==> src/rtl/rst_mp_if.sv <==
// rtl/rst_mp_if.sv - dispatch/writeback/lookup bundle for the register status table
interface rst_mp_if #(
  parameter int NREGS = 16,
  parameter int TAG_W = 4,
  parameter int NWB   = 2,
  parameter int NRD   = 2
);
  localparam int SEL_W = $clog2(NREGS);
  localparam int CNT_W = $clog2(NREGS + 1);

  logic                   flush;
  logic                   di_write;
  logic [SEL_W-1:0]       di_sel;
  logic [TAG_W-1:0]       di_tag;
  logic [NWB-1:0]         wb_write;
  logic [NWB*SEL_W-1:0]   wb_sel;
  logic [NWB*TAG_W-1:0]   wb_tag;
  logic [NRD*SEL_W-1:0]   rd_sel;
  logic [NRD-1:0]         rd_busy;
  logic [NRD*TAG_W-1:0]   rd_tag;
  logic [CNT_W-1:0]       busy_cnt;
  logic                   full;

  modport master (
    output flush, di_write, di_sel, di_tag, wb_write, wb_sel, wb_tag, rd_sel,
    input  rd_busy, rd_tag, busy_cnt, full
  );

  modport slave (
    input  flush, di_write, di_sel, di_tag, wb_write, wb_sel, wb_tag, rd_sel,
    output rd_busy, rd_tag, busy_cnt, full
  );
endinterface

==> src/rtl/rst_mp.sv <==
// rtl/rst_mp.sv - multi-port register status table; RST_MP_WB_BYPASS_EN forwards writebacks to lookups
module rst_mp #(
  parameter int NREGS = 16,
  parameter int TAG_W = 4,
  parameter int NWB   = 2,
  parameter int NRD   = 2
) (
  input  logic        CLK,
  input  logic        nRST,
  rst_mp_if.slave     bus
);
  localparam int SEL_W = $clog2(NREGS);
  localparam int CNT_W = $clog2(NREGS + 1);

  logic [NREGS-1:0] busy_q, busy_d;
  logic [TAG_W-1:0] tag_q [NREGS];
  logic [TAG_W-1:0] tag_d [NREGS];
  logic [CNT_W-1:0] cnt_q, cnt_d;
  logic [NREGS-1:0] wb_hit;

  // Per entry: does any writeback port retire the current rename of this register
  always_comb begin
    wb_hit = '0;
    for (int r = 0; r < NREGS; r++) begin
      for (int k = 0; k < NWB; k++) begin
        if (bus.wb_write[k] && bus.wb_sel[k*SEL_W +: SEL_W] == SEL_W'(r) &&
            busy_q[r] && tag_q[r] == bus.wb_tag[k*TAG_W +: TAG_W]) begin
          wb_hit[r] = 1'b1;
        end
      end
    end
  end

  // Next state: flush, then dispatch (newer rename beats old writeback), then tag-matched clear
  always_comb begin
    busy_d = busy_q;
    tag_d  = tag_q;
    cnt_d  = '0;
    for (int r = 0; r < NREGS; r++) begin
      if (bus.flush) begin
        busy_d[r] = 1'b0;
        tag_d[r]  = '0;
      end else if (bus.di_write && bus.di_sel == SEL_W'(r)) begin
        busy_d[r] = 1'b1;
        tag_d[r]  = bus.di_tag;
      end else if (wb_hit[r]) begin
        busy_d[r] = 1'b0;
        tag_d[r]  = '0;
      end
    end
    for (int r = 0; r < NREGS; r++) begin
      cnt_d = cnt_d + CNT_W'(busy_d[r]);
    end
  end

  // Table and busy count registers
  always_ff @(posedge CLK or negedge nRST) begin
    if (!nRST) begin
      busy_q <= '0;
      cnt_q  <= '0;
      for (int r = 0; r < NREGS; r++) tag_q[r] <= '0;
    end else begin
      busy_q <= busy_d;
      cnt_q  <= cnt_d;
      for (int r = 0; r < NREGS; r++) tag_q[r] <= tag_d[r];
    end
  end

  // Lookup ports: selects that match no entry (out of range) read as idle
  always_comb begin
    bus.rd_busy = '0;
    bus.rd_tag  = '0;
    for (int i = 0; i < NRD; i++) begin
      for (int r = 0; r < NREGS; r++) begin
        if (bus.rd_sel[i*SEL_W +: SEL_W] == SEL_W'(r) && busy_q[r]) begin
`ifdef RST_MP_WB_BYPASS_EN
          if (!wb_hit[r]) begin
            bus.rd_busy[i]                = 1'b1;
            bus.rd_tag[i*TAG_W +: TAG_W]  = tag_q[r];
          end
`else
          bus.rd_busy[i]                  = 1'b1;
          bus.rd_tag[i*TAG_W +: TAG_W]    = tag_q[r];
`endif
        end
      end
    end
  end

  assign bus.busy_cnt = cnt_q;
  assign bus.full     = (cnt_q == CNT_W'(NREGS));
endmodule
==> src/flat_wrapper.sv <==
// flat-port wrapper written by rule: the top's interface ports become plain ports
module rst_mp_flat 
#(
  parameter int NREGS = 16,
  parameter int TAG_W = 4,
  parameter int NWB   = 2,
  parameter int NRD   = 2
)
  (CLK, nRST, bus_flush, bus_di_write, bus_di_sel, bus_di_tag, bus_wb_write, bus_wb_sel, bus_wb_tag, bus_rd_sel, bus_rd_busy, bus_rd_tag, bus_busy_cnt, bus_full);
  rst_mp_if #(.NREGS(NREGS), .TAG_W(TAG_W), .NWB(NWB), .NRD(NRD)) bus_i ();
  input  logic CLK;
  input  logic nRST;
  input wire logic [$bits(bus_i.flush)-1:0] bus_flush;
  input wire logic [$bits(bus_i.di_write)-1:0] bus_di_write;
  input wire logic [$bits(bus_i.di_sel)-1:0] bus_di_sel;
  input wire logic [$bits(bus_i.di_tag)-1:0] bus_di_tag;
  input wire logic [$bits(bus_i.wb_write)-1:0] bus_wb_write;
  input wire logic [$bits(bus_i.wb_sel)-1:0] bus_wb_sel;
  input wire logic [$bits(bus_i.wb_tag)-1:0] bus_wb_tag;
  input wire logic [$bits(bus_i.rd_sel)-1:0] bus_rd_sel;
  output wire logic [$bits(bus_i.rd_busy)-1:0] bus_rd_busy;
  output wire logic [$bits(bus_i.rd_tag)-1:0] bus_rd_tag;
  output wire logic [$bits(bus_i.busy_cnt)-1:0] bus_busy_cnt;
  output wire logic [$bits(bus_i.full)-1:0] bus_full;
  assign bus_i.flush = bus_flush;
  assign bus_i.di_write = bus_di_write;
  assign bus_i.di_sel = bus_di_sel;
  assign bus_i.di_tag = bus_di_tag;
  assign bus_i.wb_write = bus_wb_write;
  assign bus_i.wb_sel = bus_wb_sel;
  assign bus_i.wb_tag = bus_wb_tag;
  assign bus_i.rd_sel = bus_rd_sel;
  assign bus_rd_busy = bus_i.rd_busy;
  assign bus_rd_tag = bus_i.rd_tag;
  assign bus_busy_cnt = bus_i.busy_cnt;
  assign bus_full = bus_i.full;
  rst_mp #(.NREGS(NREGS), .TAG_W(TAG_W), .NWB(NWB), .NRD(NRD)) u_core (.CLK(CLK), .nRST(nRST), .bus(bus_i));
endmodule
==> config.mk <==
export PLATFORM = ihp-sg13g2
export DESIGN_NAME = rst_mp_flat
export DESIGN_NICKNAME = d
export VERILOG_FILES = /design/src/rtl/rst_mp_if.sv /design/src/rtl/rst_mp.sv /design/src/flat_wrapper.sv
export SDC_FILE = /design/constraint.sdc
export NUM_CORES = 1
export LEC_CHECK = 0
export BUFFER_PORTS_ARGS = -buffer_cell sg13g2_buf_2
export CAP_MARGIN = 20
export CORE_MARGIN = 17
export CORE_UTILIZATION = 50
export CTS_CLUSTER_DIAMETER = 150
export DETAILED_ROUTE_END_ITERATION = 7
export PLACE_DENSITY = 0.69
export SETUP_SLACK_MARGIN = 0.02
export SLEW_MARGIN = 20
export SYNTH_ARGS = -nofsm -noshare
export SYNTH_HDL_FRONTEND = slang
export SYNTH_SLANG_ARGS = --single-unit
==> constraint.sdc <==
create_clock -name CLK -period 3.5 [get_ports CLK]
set_input_delay 0.35 -clock CLK [delete_from_list [all_inputs] [get_ports CLK]]
set_output_delay 0.35 -clock CLK [all_outputs]
set_load 0.02 [all_outputs]
After elaboration in Yosys (flattened, before gate mapping):

Cells that the tools add are included.

* register bits after elaboration: 85
* input port bits: 38
* logic and storage cells: 498

* $add $sub $neg: 15
* equal/unequal tests: 108
* muxes and demuxes: 192
* reductions and logical operators: 165

Operators by type and width (count)
* $mux 4: 80
* $eq 4x4->1 const B: 40
* $logic_and 1x1->1: 144
* $eq 4x4->1: 32
* $mux 1: 112
* $eq 4x3->1 const B: 20
* $add 5x1->5: 14
* $reduce_bool 3->1: 16
* $eq 4x2->1 const B: 10
* $eq 4x1->1 const B: 5
* $logic_not 4->1: 5
* $eq 5x5->1 const B: 1
* $add 1x1->2: 1

Depth between registers and ports, before layout:

Gate-level depths: netlist of run 1.

* depth after elaboration: 24
* depth in mapped cells: 20
* mapped depth without buffers: 15

Least setup slack after synthesis of run 1:

No wires, ideal clock.

* kind: input -> register
* start: input bus_wb_sel[5]
* end: register u_core.cnt_q[3] (netlist: u_core.bus.busy_cnt[3])
* library setup time: 0.135 ns
* data arrival time: 2.713 ns
* data required time: 3.365 ns
* setup slack: 0.652 ns
* stages on the path: 18
* buffers on the path: 3
* cell sequence: buf_8 nand3b_1 nor4_1 a22oi_1 a22oi_1 xnor2_1 mux2_1 and2_1 a21o_2 buf_8 xnor2_1 xnor2_1 xnor2_1 a221oi_1 nand4_1 buf_8 and4_2 nor4_2

* word-level cells in the longest chain between the ends: 23

RTL lines
* start, declared: RTL line flat_wrapper.sv:18 `input wire logic [$bits(bus_i.wb_sel)-1:0] bus_wb_sel;`
* $eq 4x1->1 or $logic_not 4->1 (tied branches): RTL line rst_mp.sv:26 `if (bus.wb_write[k] && bus.wb_sel[k*SEL_W +: SEL_W] == SEL_W'(r) &&`
* $logic_and 1x1->1 (2 in a row): RTL line rst_mp.sv:26
* $logic_and 1x1->1: RTL line rst_mp.sv:27 `busy_q[r] && tag_q[r] == bus.wb_tag[k*TAG_W +: TAG_W]) begin`
* $mux 1: RTL line rst_mp.sv:26
* $mux 1: RTL line rst_mp.sv:46 `end else if (wb_hit[r]) begin`
* $mux 1: RTL line rst_mp.sv:43 `end else if (bus.di_write && bus.di_sel == SEL_W'(r)) begin`
* $mux 1: RTL line rst_mp.sv:40 `if (bus.flush) begin`
* $add 1x1->2: RTL line rst_mp.sv:52 `cnt_d = cnt_d + CNT_W'(busy_d[r]);`
* $add 5x1->5 (13 in a row): RTL line rst_mp.sv:52
* $add 5x1->5 *: RTL line rst_mp.sv:52
* named net u_core.cnt_d[3]: RTL line rst_mp.sv:18 `logic [CNT_W-1:0] cnt_q, cnt_d;`
* end signal, assigned: RTL line rst_mp.sv:64 `cnt_q <= cnt_d;`
* end, declared: RTL line rst_mp.sv:18

Mark *: on every way through the listed nets, which the timed path passes. The rest lies on a longest branch.
A chain may end at the register's enable or synchronous reset.

Worst setup path in the final report of run 1:

* start: input bus_wb_tag[4]
* end: register u_core.cnt_q[3] (netlist: u_core.bus.busy_cnt[3])

* word-level cells in the longest chain between the ends: 21

RTL lines
* start, declared: RTL line flat_wrapper.sv:19 `input wire logic [$bits(bus_i.wb_tag)-1:0] bus_wb_tag;`
* $eq 4x4->1: RTL line rst_mp.sv:27
* $logic_and 1x1->1: RTL line rst_mp.sv:27
* $mux 1: RTL line rst_mp.sv:26
* $mux 1: RTL line rst_mp.sv:46
* $mux 1: RTL line rst_mp.sv:43
* $mux 1: RTL line rst_mp.sv:40
* $add 1x1->2: RTL line rst_mp.sv:52
* $add 5x1->5 (13 in a row): RTL line rst_mp.sv:52
* $add 5x1->5 *: RTL line rst_mp.sv:52
* named net u_core.cnt_d[3]: RTL line rst_mp.sv:18

Marks and branches as above.

==> results of run 1 <==
kinds of logic (layout without fill, tap and decap cells):
family	count (synthesis)	after routing	synth area share, %
AO/OA/AOI/OAI	191	191	15.6
flip-flops	85	85	32.4
XOR/XNOR	149	149	16.8
multiplexers	2	2	0.282
buffers and inverters	129	155	9.76
AND/OR/NAND/NOR	342	342	25.1
path summary, 6_finish.rpt:
check | start | endpoint | slack, ps
max reg2reg | u_core.tag_q[63]$_DFFE_PN0P_ | u_core.bus.busy_cnt[3]$_DFF_PN0_ | 580
max in group asynchronous | nRST | u_core.tag_q[19]$_DFFE_PN0P_ | 2470
max | bus_wb_tag[4] | u_core.bus.busy_cnt[3]$_DFF_PN0_ | 530
min in group asynchronous | nRST | u_core.tag_q[5]$_DFFE_PN0P_ | 310
min | bus_di_tag[3] | u_core.tag_q[7]$_DFFE_PN0P_ | 270
min reg2reg | u_core.tag_q[56]$_DFFE_PN0P_ | u_core.tag_q[56]$_DFFE_PN0P_ | 360
synth_stat cells, types with 20 or more instances:
master      n  area, um^2
nor4_1     37         403
xnor2_1    23         334
nand2_1    98         711
and3_1     27         343
a22oi_1    82         890
dfrbpq_1   85        4160
nand4_1    23         250
o21ai_1    74         671
buf_1      73         530
inv_1      20         109
nor2_1     45         327
xor2_1    126        1830
metal layers:
metal / vias up / routed length (um)
Metal1: 3247 / -
Metal2: 3249 / 15000
Metal3: 446 / 16100
Metal4: 44 / 2950
Metal5: - / 339
registers in the layout, summed over array words and instances, names as in the netlist:
signal               count
u_core.bus.busy_cnt      5
u_core.busy_q           16
u_core.tag_q            64
worst min-delay path, stage by stage:
cell and delay, ps:
buf_2 60, nand2_1 60, o21ai_1 60
metrics by stage:
step	instance area [um^2]	hold slack, ps
after floorplan	12900	308
after global placement	12600	359
after detailed placement	12600	358
after CTS	13400	260
after global routing	13400	260
final	13400	267
area by class of cell:
| class | instances | share of cell area (%) |
|---|---|---|
| inverters | 21 | 0.894 |
| clock inverters | 11 | 0.447 |
| repair buffers | 106 | 6.47 |
| flip-flops and latches | 85 | 31.1 |
| multi-input cells | 684 | 55.5 |
| clock buffers | 17 | 5.59 |
power groups by stage:
| stage | Combinational, mW | Sequential [mW] | Clock (mW) |
|---|---|---|---|
| 2_1_floorplan | 0.166 | 1.36 | 0 |
| 3_3_place_gp | 0.221 | 1.37 | 0 |
| 3_5_place_dp | 0.223 | 1.37 | 0 |
| 4_1_cts | 0.224 | 1.35 | 1.03 |
| 5_1_grt | 0.248 | 1.36 | 1.06 |
| 6_report | 0.228 | 1.36 | 1.03 |
==> out/results.ini, run 1 <==
[yosys]
synthDistinctLibCells=40
synth_area_um2=12900
yosysWarningCount=1
syn_nets=936
synth_seq_cells=85
syn_avg_cell_area_um2=14.3
ys_seq_area_share_pct=32.4
postSynthCellCount=898
ys.flop_type=dfrbpq_1

[cts]
cts_resized=0
insertion_delay_ps=300
cts_tree=built
root_buffer=buf_8
clkTransAtPathRegs_ps=30
postCtsSetupRepairBufs=0
ctsHoldBuffers=0
cts.htree.levels=4
max-clock-path-buffers=2
cts.sinks=85
cts_buffers=17

[die]
die_h_um=194
n_tap_cell=0
die_x_um=194
rows=41
coreArea_um2=24800
die_area_um2=37800
floorplan.initialDensity_pct=51.9
io_pins=54

[worst_setup_path]
cp.depth=19
crit_type=input port to flop
startpoint_type=input port
reg2reg_depth=16
cp_num_buf_inv=4
crit_chain=buf_2, buf_1, buf_1, xor2_1, nor4_1, a22oi_1, a22oi_1, xnor2_1, xnor2_1, xnor2_1, nor2_1, xnor2_1, nand2_2, and2_1, a221oi_1, nand4_1, buf_1, a21oi_1, nor4_2
critPathArrivalTime_ps=3150
required_ps=3680
crit_family=XOR/XNOR gates
slowest_delay_ps=260
end_kind=flop
crit_top_cell=xnor2_1
worst_path_max_delay_cell=a22oi_1
crit_fanout=8

[flow_run]
max_cap_viol_count=0

[drt]
drc=0
drt-initial-drc-count=601
detailroute.via_count=6986
firstDrtPassIters=5
antenna_left=0
vias_per_cell=7.56
wl_per_cell_um=37.2
drt-total-wl_um=34400

[placed_design]
io_buffer_count=53
dp_hpwl_um=27000
post-place-ws_ps=253
place_congestion=0.629
dp.cells=896

[timing]
finalMaxSlewViolations=0
final.min_clock_period_ps=2970
post-route-period-util_pct=84.9
skew_ps=6.21
rsz0062_at_grt=false
drv_fanout=1
max_freq_mhz=336
setup-tns-final_ps=0
slew_headroom_pct=81.0
worst_pin_slew_ps=476
hold_viol=0
finalSetupViolations=0
setup_slack_ps=527

[grt]
antenna_found_initial=0
grt_pass1_vias=6662
use_metal3_pct=20.5
grtUsagemetal2_pct=28.8
overflow=0
busiest_layer=Metal2
grt_use_metal4_pct=0.579
grt_max_degree=17
grt_pass1_wl_um=50600
grt_usage_pct=12.3

[power]
total_power_mw=2.61
ir_drop_mv=3.61
p_leak_nw=775
clock_power_share_pct=39.3
p_sw_share_pct=19.0
switchingPower_mw=0.496
p_comb_share_pct=8.7
power-per-cell-area_nw_per_um2=195
p_int_mw=2.11
seqPwrFrac_pct=51.9

[layout]
area_growth_pct=4.22
final_util_pct=54.1
register_area_um2=4160
drive_gt1_share_pct=9.42
multi_input_area_um2=7440
final_cell_mix=xor2_1 (126), nand2_1 (98), dfrbpq_1 (85)
layout.cells.non_filler=924
diodes=0
finalNetCount=953
nFillCells=1437
mostFrequentLayoutCell=xor2_1

[outcome]
violations=fanout limit
outcome=finished with violations

[hold_path]
hold_path.class=input port to flop
worstHoldPathCells=3

Power figures use the tool's default switching activity.
==> inputs of run 2 (changes only) <==
==> constraint.sdc (replaced) <==
create_clock -name CLK -period 2.85 [get_ports CLK]
set_input_delay 0.285 -clock CLK [delete_from_list [all_inputs] [get_ports CLK]]
set_output_delay 0.285 -clock CLK [all_outputs]
set_load 0.02 [all_outputs]
==> run 2 against run 1 <==
- the run still ends with fanout limit unresolved
- clock power increased by 21%
- combinational power increased by 30%
- setup slack got worse by 370 ps
- cell count increased by 5.0%
- non-clock buffer count increased by 46
- flip-flop and latch count unchanged
- utilization increased by 1.7 points
- global-route usage increased by 0.38 points
- first-iteration DRC count increased by 38%
==> out/results.ini, run 2 (synthesis results as in run 1) <==
[cts]
cts_buffers=17
ctsHoldBuffers=0
max-clock-path-buffers=2
cts.sinks=85
cts_tree=built
root_buffer=buf_8
cts.htree.levels=4
clkTransAtPathRegs_ps=30
insertion_delay_ps=300

[worst_setup_path]
end_kind=flop
startpoint_type=flop
r2r_start=u_core.tag_q[58]$_DFFE_PN0P_
slowest_delay_ps=280
crit_fanout=5
worst_path_max_delay_cell=dfrbpq_1
crit_path_start=u_core.tag_q[58]$_DFFE_PN0P_
crit_top_cell=xnor2_1
crit_chain=xor2_1, nor4_1, a22oi_1, a22oi_1, buf_2, xnor2_1, nor2_1, xnor2_1, a21o_2, xnor2_1, xnor2_1, xnor2_1, buf_1, nand3_1, nand4_1, buf_2, a21oi_1, nor4_2
crit_family=XOR/XNOR gates
critPathArrivalTime_ps=2850
crit_type=flop to flop
reg2reg_slack_ps=160
cp_num_buf_inv=3
required_ps=3010

[die]
coreArea_um2=24800
floorplan.initialDensity_pct=51.9
rows=41
io_pins=54
die_x_um=194
die_h_um=194
n_tap_cell=0
die_area_um2=37800

[placed_design]
dp.cells=938
place_area_um2=12900
dp_hpwl_um=27600
io_buffer_count=53
place_congestion=0.626

[timing]
drv_fanout=1
hold_viol=0
slew_headroom_pct=82.9
finalMaxSlewViolations=0
rsz0062_at_grt=false
max_freq_mhz=371
finalSetupViolations=0
post-route-period-util_pct=94.5
skew_ps=5.72
final.min_clock_period_ps=2690
worst_pin_slew_ps=428
holdWs_ps=178

[grt]
antenna_found_initial=0
grt_max_degree=17
grt_usage_pct=12.6
grt_pass1_wl_um=52300
overflow=0
grt_pass1_vias=6934

[layout]
area_growth_pct=7.57
drive_gt1_share_pct=11.4
layout.cells.non_filler=970
multi_input_area_um2=7450
final_cell_mix=xor2_1 (126), nand2_1 (98), buf_1 (86)
diodes=0
mostFrequentLayoutCell=xor2_1
register_area_um2=4180
largest_reg_flops=64
finalNetCount=999
nFillCells=1393
final_cell_area_um2=13800
top_register=u_core.tag_q

[drt]
firstDrtPassIters=5
antenna_left=0
detailroute.via_count=7182
drt-total-wl_um=35500
drt-initial-drc-count=828
drc=0
wl_per_cell_um=36.6
vias_per_cell=7.40

[power]
ir_drop_mv=2.82
p_leak_nw=758
total_power_mw=3.22
power-per-cell-area_nw_per_um2=233

[hold_path]
hp-start=bus_flush
hold_path.class=input port to flop

[outcome]
violations=fanout limit
outcome=finished with violations

[flow_run]
max_cap_viol_count=0

## run 2: changes by cell type in the layout (fill, tap and decap cells not counted), moves of 2 or more
cell / before / now
buf_2: 54 / 62
buf_4: 0 / 2
buf_8: 1 / 3
buf_1: 52 / 86
dfrbpq_1: 85 / 75
dfrbpq_2: 0 / 10
## run 2: repair_timing
| action | in CTS | in global routing |
|---|---|---|
| endpoints found under the setup margin | 0 | 3 |
| gates resized for setup | 0 | 12 |
| setup buffers | 0 | 4 |
## run 2: area by class of cell
cell class              instances  share of cell area, %
multi-input cells             684                   53.9
flip-flops and latches         85                   30.2
repair buffers                152                   9.13
clock buffers                  17                   5.42
inverters                      21                  0.866
clock inverters                11                  0.433
## run 2: final timing paths
check	end	cells past startpoint
max	u_core.bus.busy_cnt[3]$_DFF_PN0_	18
min	u_core.busy_q[8]$_DFF_PN0_	2
max reg2reg	u_core.bus.busy_cnt[3]$_DFF_PN0_	18
min reg2reg	u_core.tag_q[39]$_DFFE_PN0P_	2
max in group asynchronous	u_core.tag_q[36]$_DFFE_PN0P_	4
min in group asynchronous	u_core.tag_q[32]$_DFFE_PN0P_	1
## run 2: report_power, final
group / switching (mW) / total (mW) / internal, mW
combinational: 0.183 / 0.296 / 0.113
clock: 0.402 / 1.25 / 0.852
sequential: 0.0223 / 1.67 / 1.64
## run 2: layer usage
| layer | up-vias | part of all wire, % | track usage, % | routed length (um) |
|---|---|---|---|---|
| Metal1 | 3339 | - | - | - |
| Metal2 | 3319 | 44 | 30.4 | 15500 |
| Metal3 | 465 | 46 | 20.6 | 16200 |
| Metal4 | 59 | 9.0 | 0.355 | 3200 |
| Metal5 | - | 1.6 | 0.160 | 560 |
## run 2: stage by stage
stage          util [%]  TNS [ps]  setup WS [ps]
3_3_place_gp       52.2         0           8.74
5_1_grt            55.8         0           24.9
6_report           55.8         0            156
2_1_floorplan         -         0           67.5
3_5_place_dp       52.2     -52.6          -52.4
4_1_cts            55.5         0            142
==> inputs of run 3 (changes only) <==
--- a/config.mk
+++ b/config.mk
@@ -8,10 +8,9 @@
 export BUFFER_PORTS_ARGS = -buffer_cell sg13g2_buf_2
 export CAP_MARGIN = 20
 export CORE_MARGIN = 17
-export CORE_UTILIZATION = 50
+export CORE_UTILIZATION = 40
 export CTS_CLUSTER_DIAMETER = 150
 export DETAILED_ROUTE_END_ITERATION = 7
-export PLACE_DENSITY = 0.69
 export SETUP_SLACK_MARGIN = 0.02
 export SLEW_MARGIN = 20
 export SYNTH_ARGS = -nofsm -noshare
==> run 3 against run 2 <==
- the run still ends with fanout limit unresolved
- sequential share of layout area is essentially flat
- setup slack is essentially flat
- final area fell by 0.12%
- total power up 0.27%
- sequential power hardly changed
- hold slack gained 27 ps
- flip-flop and latch count did not move
- count of clock-buffer cells in the layout did not move
- die area is 20% higher
- non-clock buffer count rose by 1
- critical path type unchanged
==> out/results.ini, run 3 (synthesis results as in run 1) <==
[drt]
firstDrtPassIters=4
wl_per_cell_um=37.1
drt-initial-drc-count=579
drt-total-wl_um=36000
detailroute.via_count=7179
drc=0
vias_per_cell=7.39
antenna_left=0

[worst_setup_path]
end_kind=flop
reg2reg_slack_ps=160
crit_type=flop to flop
crit_fanout=5
required_ps=3010
startpoint_type=flop
r2r_start=u_core.tag_q[21]$_DFFE_PN0P_
critPathArrivalTime_ps=2860
crit_path_start=u_core.tag_q[21]$_DFFE_PN0P_

[die]
io_pins=54
coreArea_um2=31000
rows=46
die_x_um=213
die_h_um=213
floorplan.initialDensity_pct=41.4
n_tap_cell=0
die_area_um2=45500

[power]
power-per-cell-area_nw_per_um2=234
p_leak_nw=1140
ir_drop_mv=10.5
total_power_mw=3.22

[placed_design]
io_buffer_count=53
dp.cells=934
place_congestion=0.546
dp_hpwl_um=28300

[flow_run]
max_cap_viol_count=0

[timing]
slew_headroom_pct=80.9
worst_pin_slew_ps=478
hold_viol=0
finalMaxSlewViolations=0
drv_fanout=1
final.min_clock_period_ps=2690
max_freq_mhz=371
post-route-period-util_pct=94.5
rsz0062_at_grt=false
finalSetupViolations=0
skew_ps=6.06
setup-tns-final_ps=0

[layout]
drive_gt1_share_pct=10.9
area_growth_pct=7.44
layout.cells.non_filler=971
final_cell_mix=xor2_1 (126), nand2_1 (98), buf_1 (86)
diodes=0
finalNetCount=1000
top_register=u_core.tag_q
mostFrequentLayoutCell=xor2_1
final_util_pct=44.5
nFillCells=1927
largest_reg_flops=64

[cts]
insertion_delay_ps=300
cts_buffers=17
max-clock-path-buffers=2
cts_tree=built
clkTransAtPathRegs_ps=30
cts.sinks=85
ctsHoldBuffers=0
cts.htree.levels=4
root_buffer=buf_8

[grt]
overflow=0
antenna_found_initial=0
grt_max_degree=17
grt_pass1_vias=6918
grt_usage_pct=10.6
grt_pass1_wl_um=52800

[outcome]
violations=fanout limit
outcome=finished with violations

[hold_path]
hold_path.class=input port to asynchronous set/reset pin

[run 3: cell count changes in the layout (fill, tap and decap cells not counted), sizes merged]
cell and delta:
buf +1
[run 3: final timing paths]
kind	endpoint	cells past startpoint
max in group asynchronous	u_core.busy_q[0]$_DFF_PN0_	4
worst min register to register	u_core.tag_q[22]$_DFFE_PN0P_	2
worst max-delay path	u_core.bus.busy_cnt[3]$_DFF_PN0_	15
min in group CLK	u_core.tag_q[44]$_DFFE_PN0P_	3
worst max register to register	u_core.bus.busy_cnt[3]$_DFF_PN0_	15
worst min-delay path	u_core.tag_q[9]$_DFFE_PN0P_	1
[run 3: worst max-delay path: stages (launching register included)]
cell      delay [ps]
dfrbpq_1         250
xor2_1           130
nor4_1           180
a22oi_1          190
a22oi_1          160
xnor2_1          240
mux2_1           210
and2_1            80
a21o_2           140
xnor2_1          110
xnor2_1          120
xnor2_1          140
a221oi_1         160
nand4_1          170
and4_2           150
nor4_2           130
[run 3: power breakdown]
group          switching, mW  internal (mW)  total (mW)
logic                  0.185          0.113       0.299
registers             0.0221           1.64        1.66
clock network          0.408          0.852        1.26
[run 3: routing by layer]
metal,vias to the layer above,routed length (um),track usage [%],share of wire (%)
Metal4,54,3050,0.552,8.5
Metal5,-,528,0.131,1.5
Metal1,3340,-,-,-
Metal3,468,16500,17.5,46
Metal2,3317,15900,24.8,44
[run 3: final cells by class]
cell class	instances	area (um^2)	share of cell area, %
clock buffers	17	749	5.43
clock inverters	11	59.9	0.434
inverters	21	120	0.867
multi-input cells	684	7450	53.9
flip-flops and latches	85	4170	30.2
repair buffers	153	1260	9.13
[run 3: per-stage QoR]
stage,setup WS [ps],hold slack [ps],instance area (um^2)
final,156,206,13800
after global routing,9.29,183,13800
after CTS,180,184,13700
after detailed placement,-54.9,354,12900
after global placement,21.7,350,12900
after floorplan,67.5,308,12900
[run 3: repair_timing]
| item | CTS | global route |
|---|---|---|
| setup buffers | 0 | 9 |
| endpoints found under the setup margin | 0 | 3 |
| gates resized for setup | 0 | 6 |
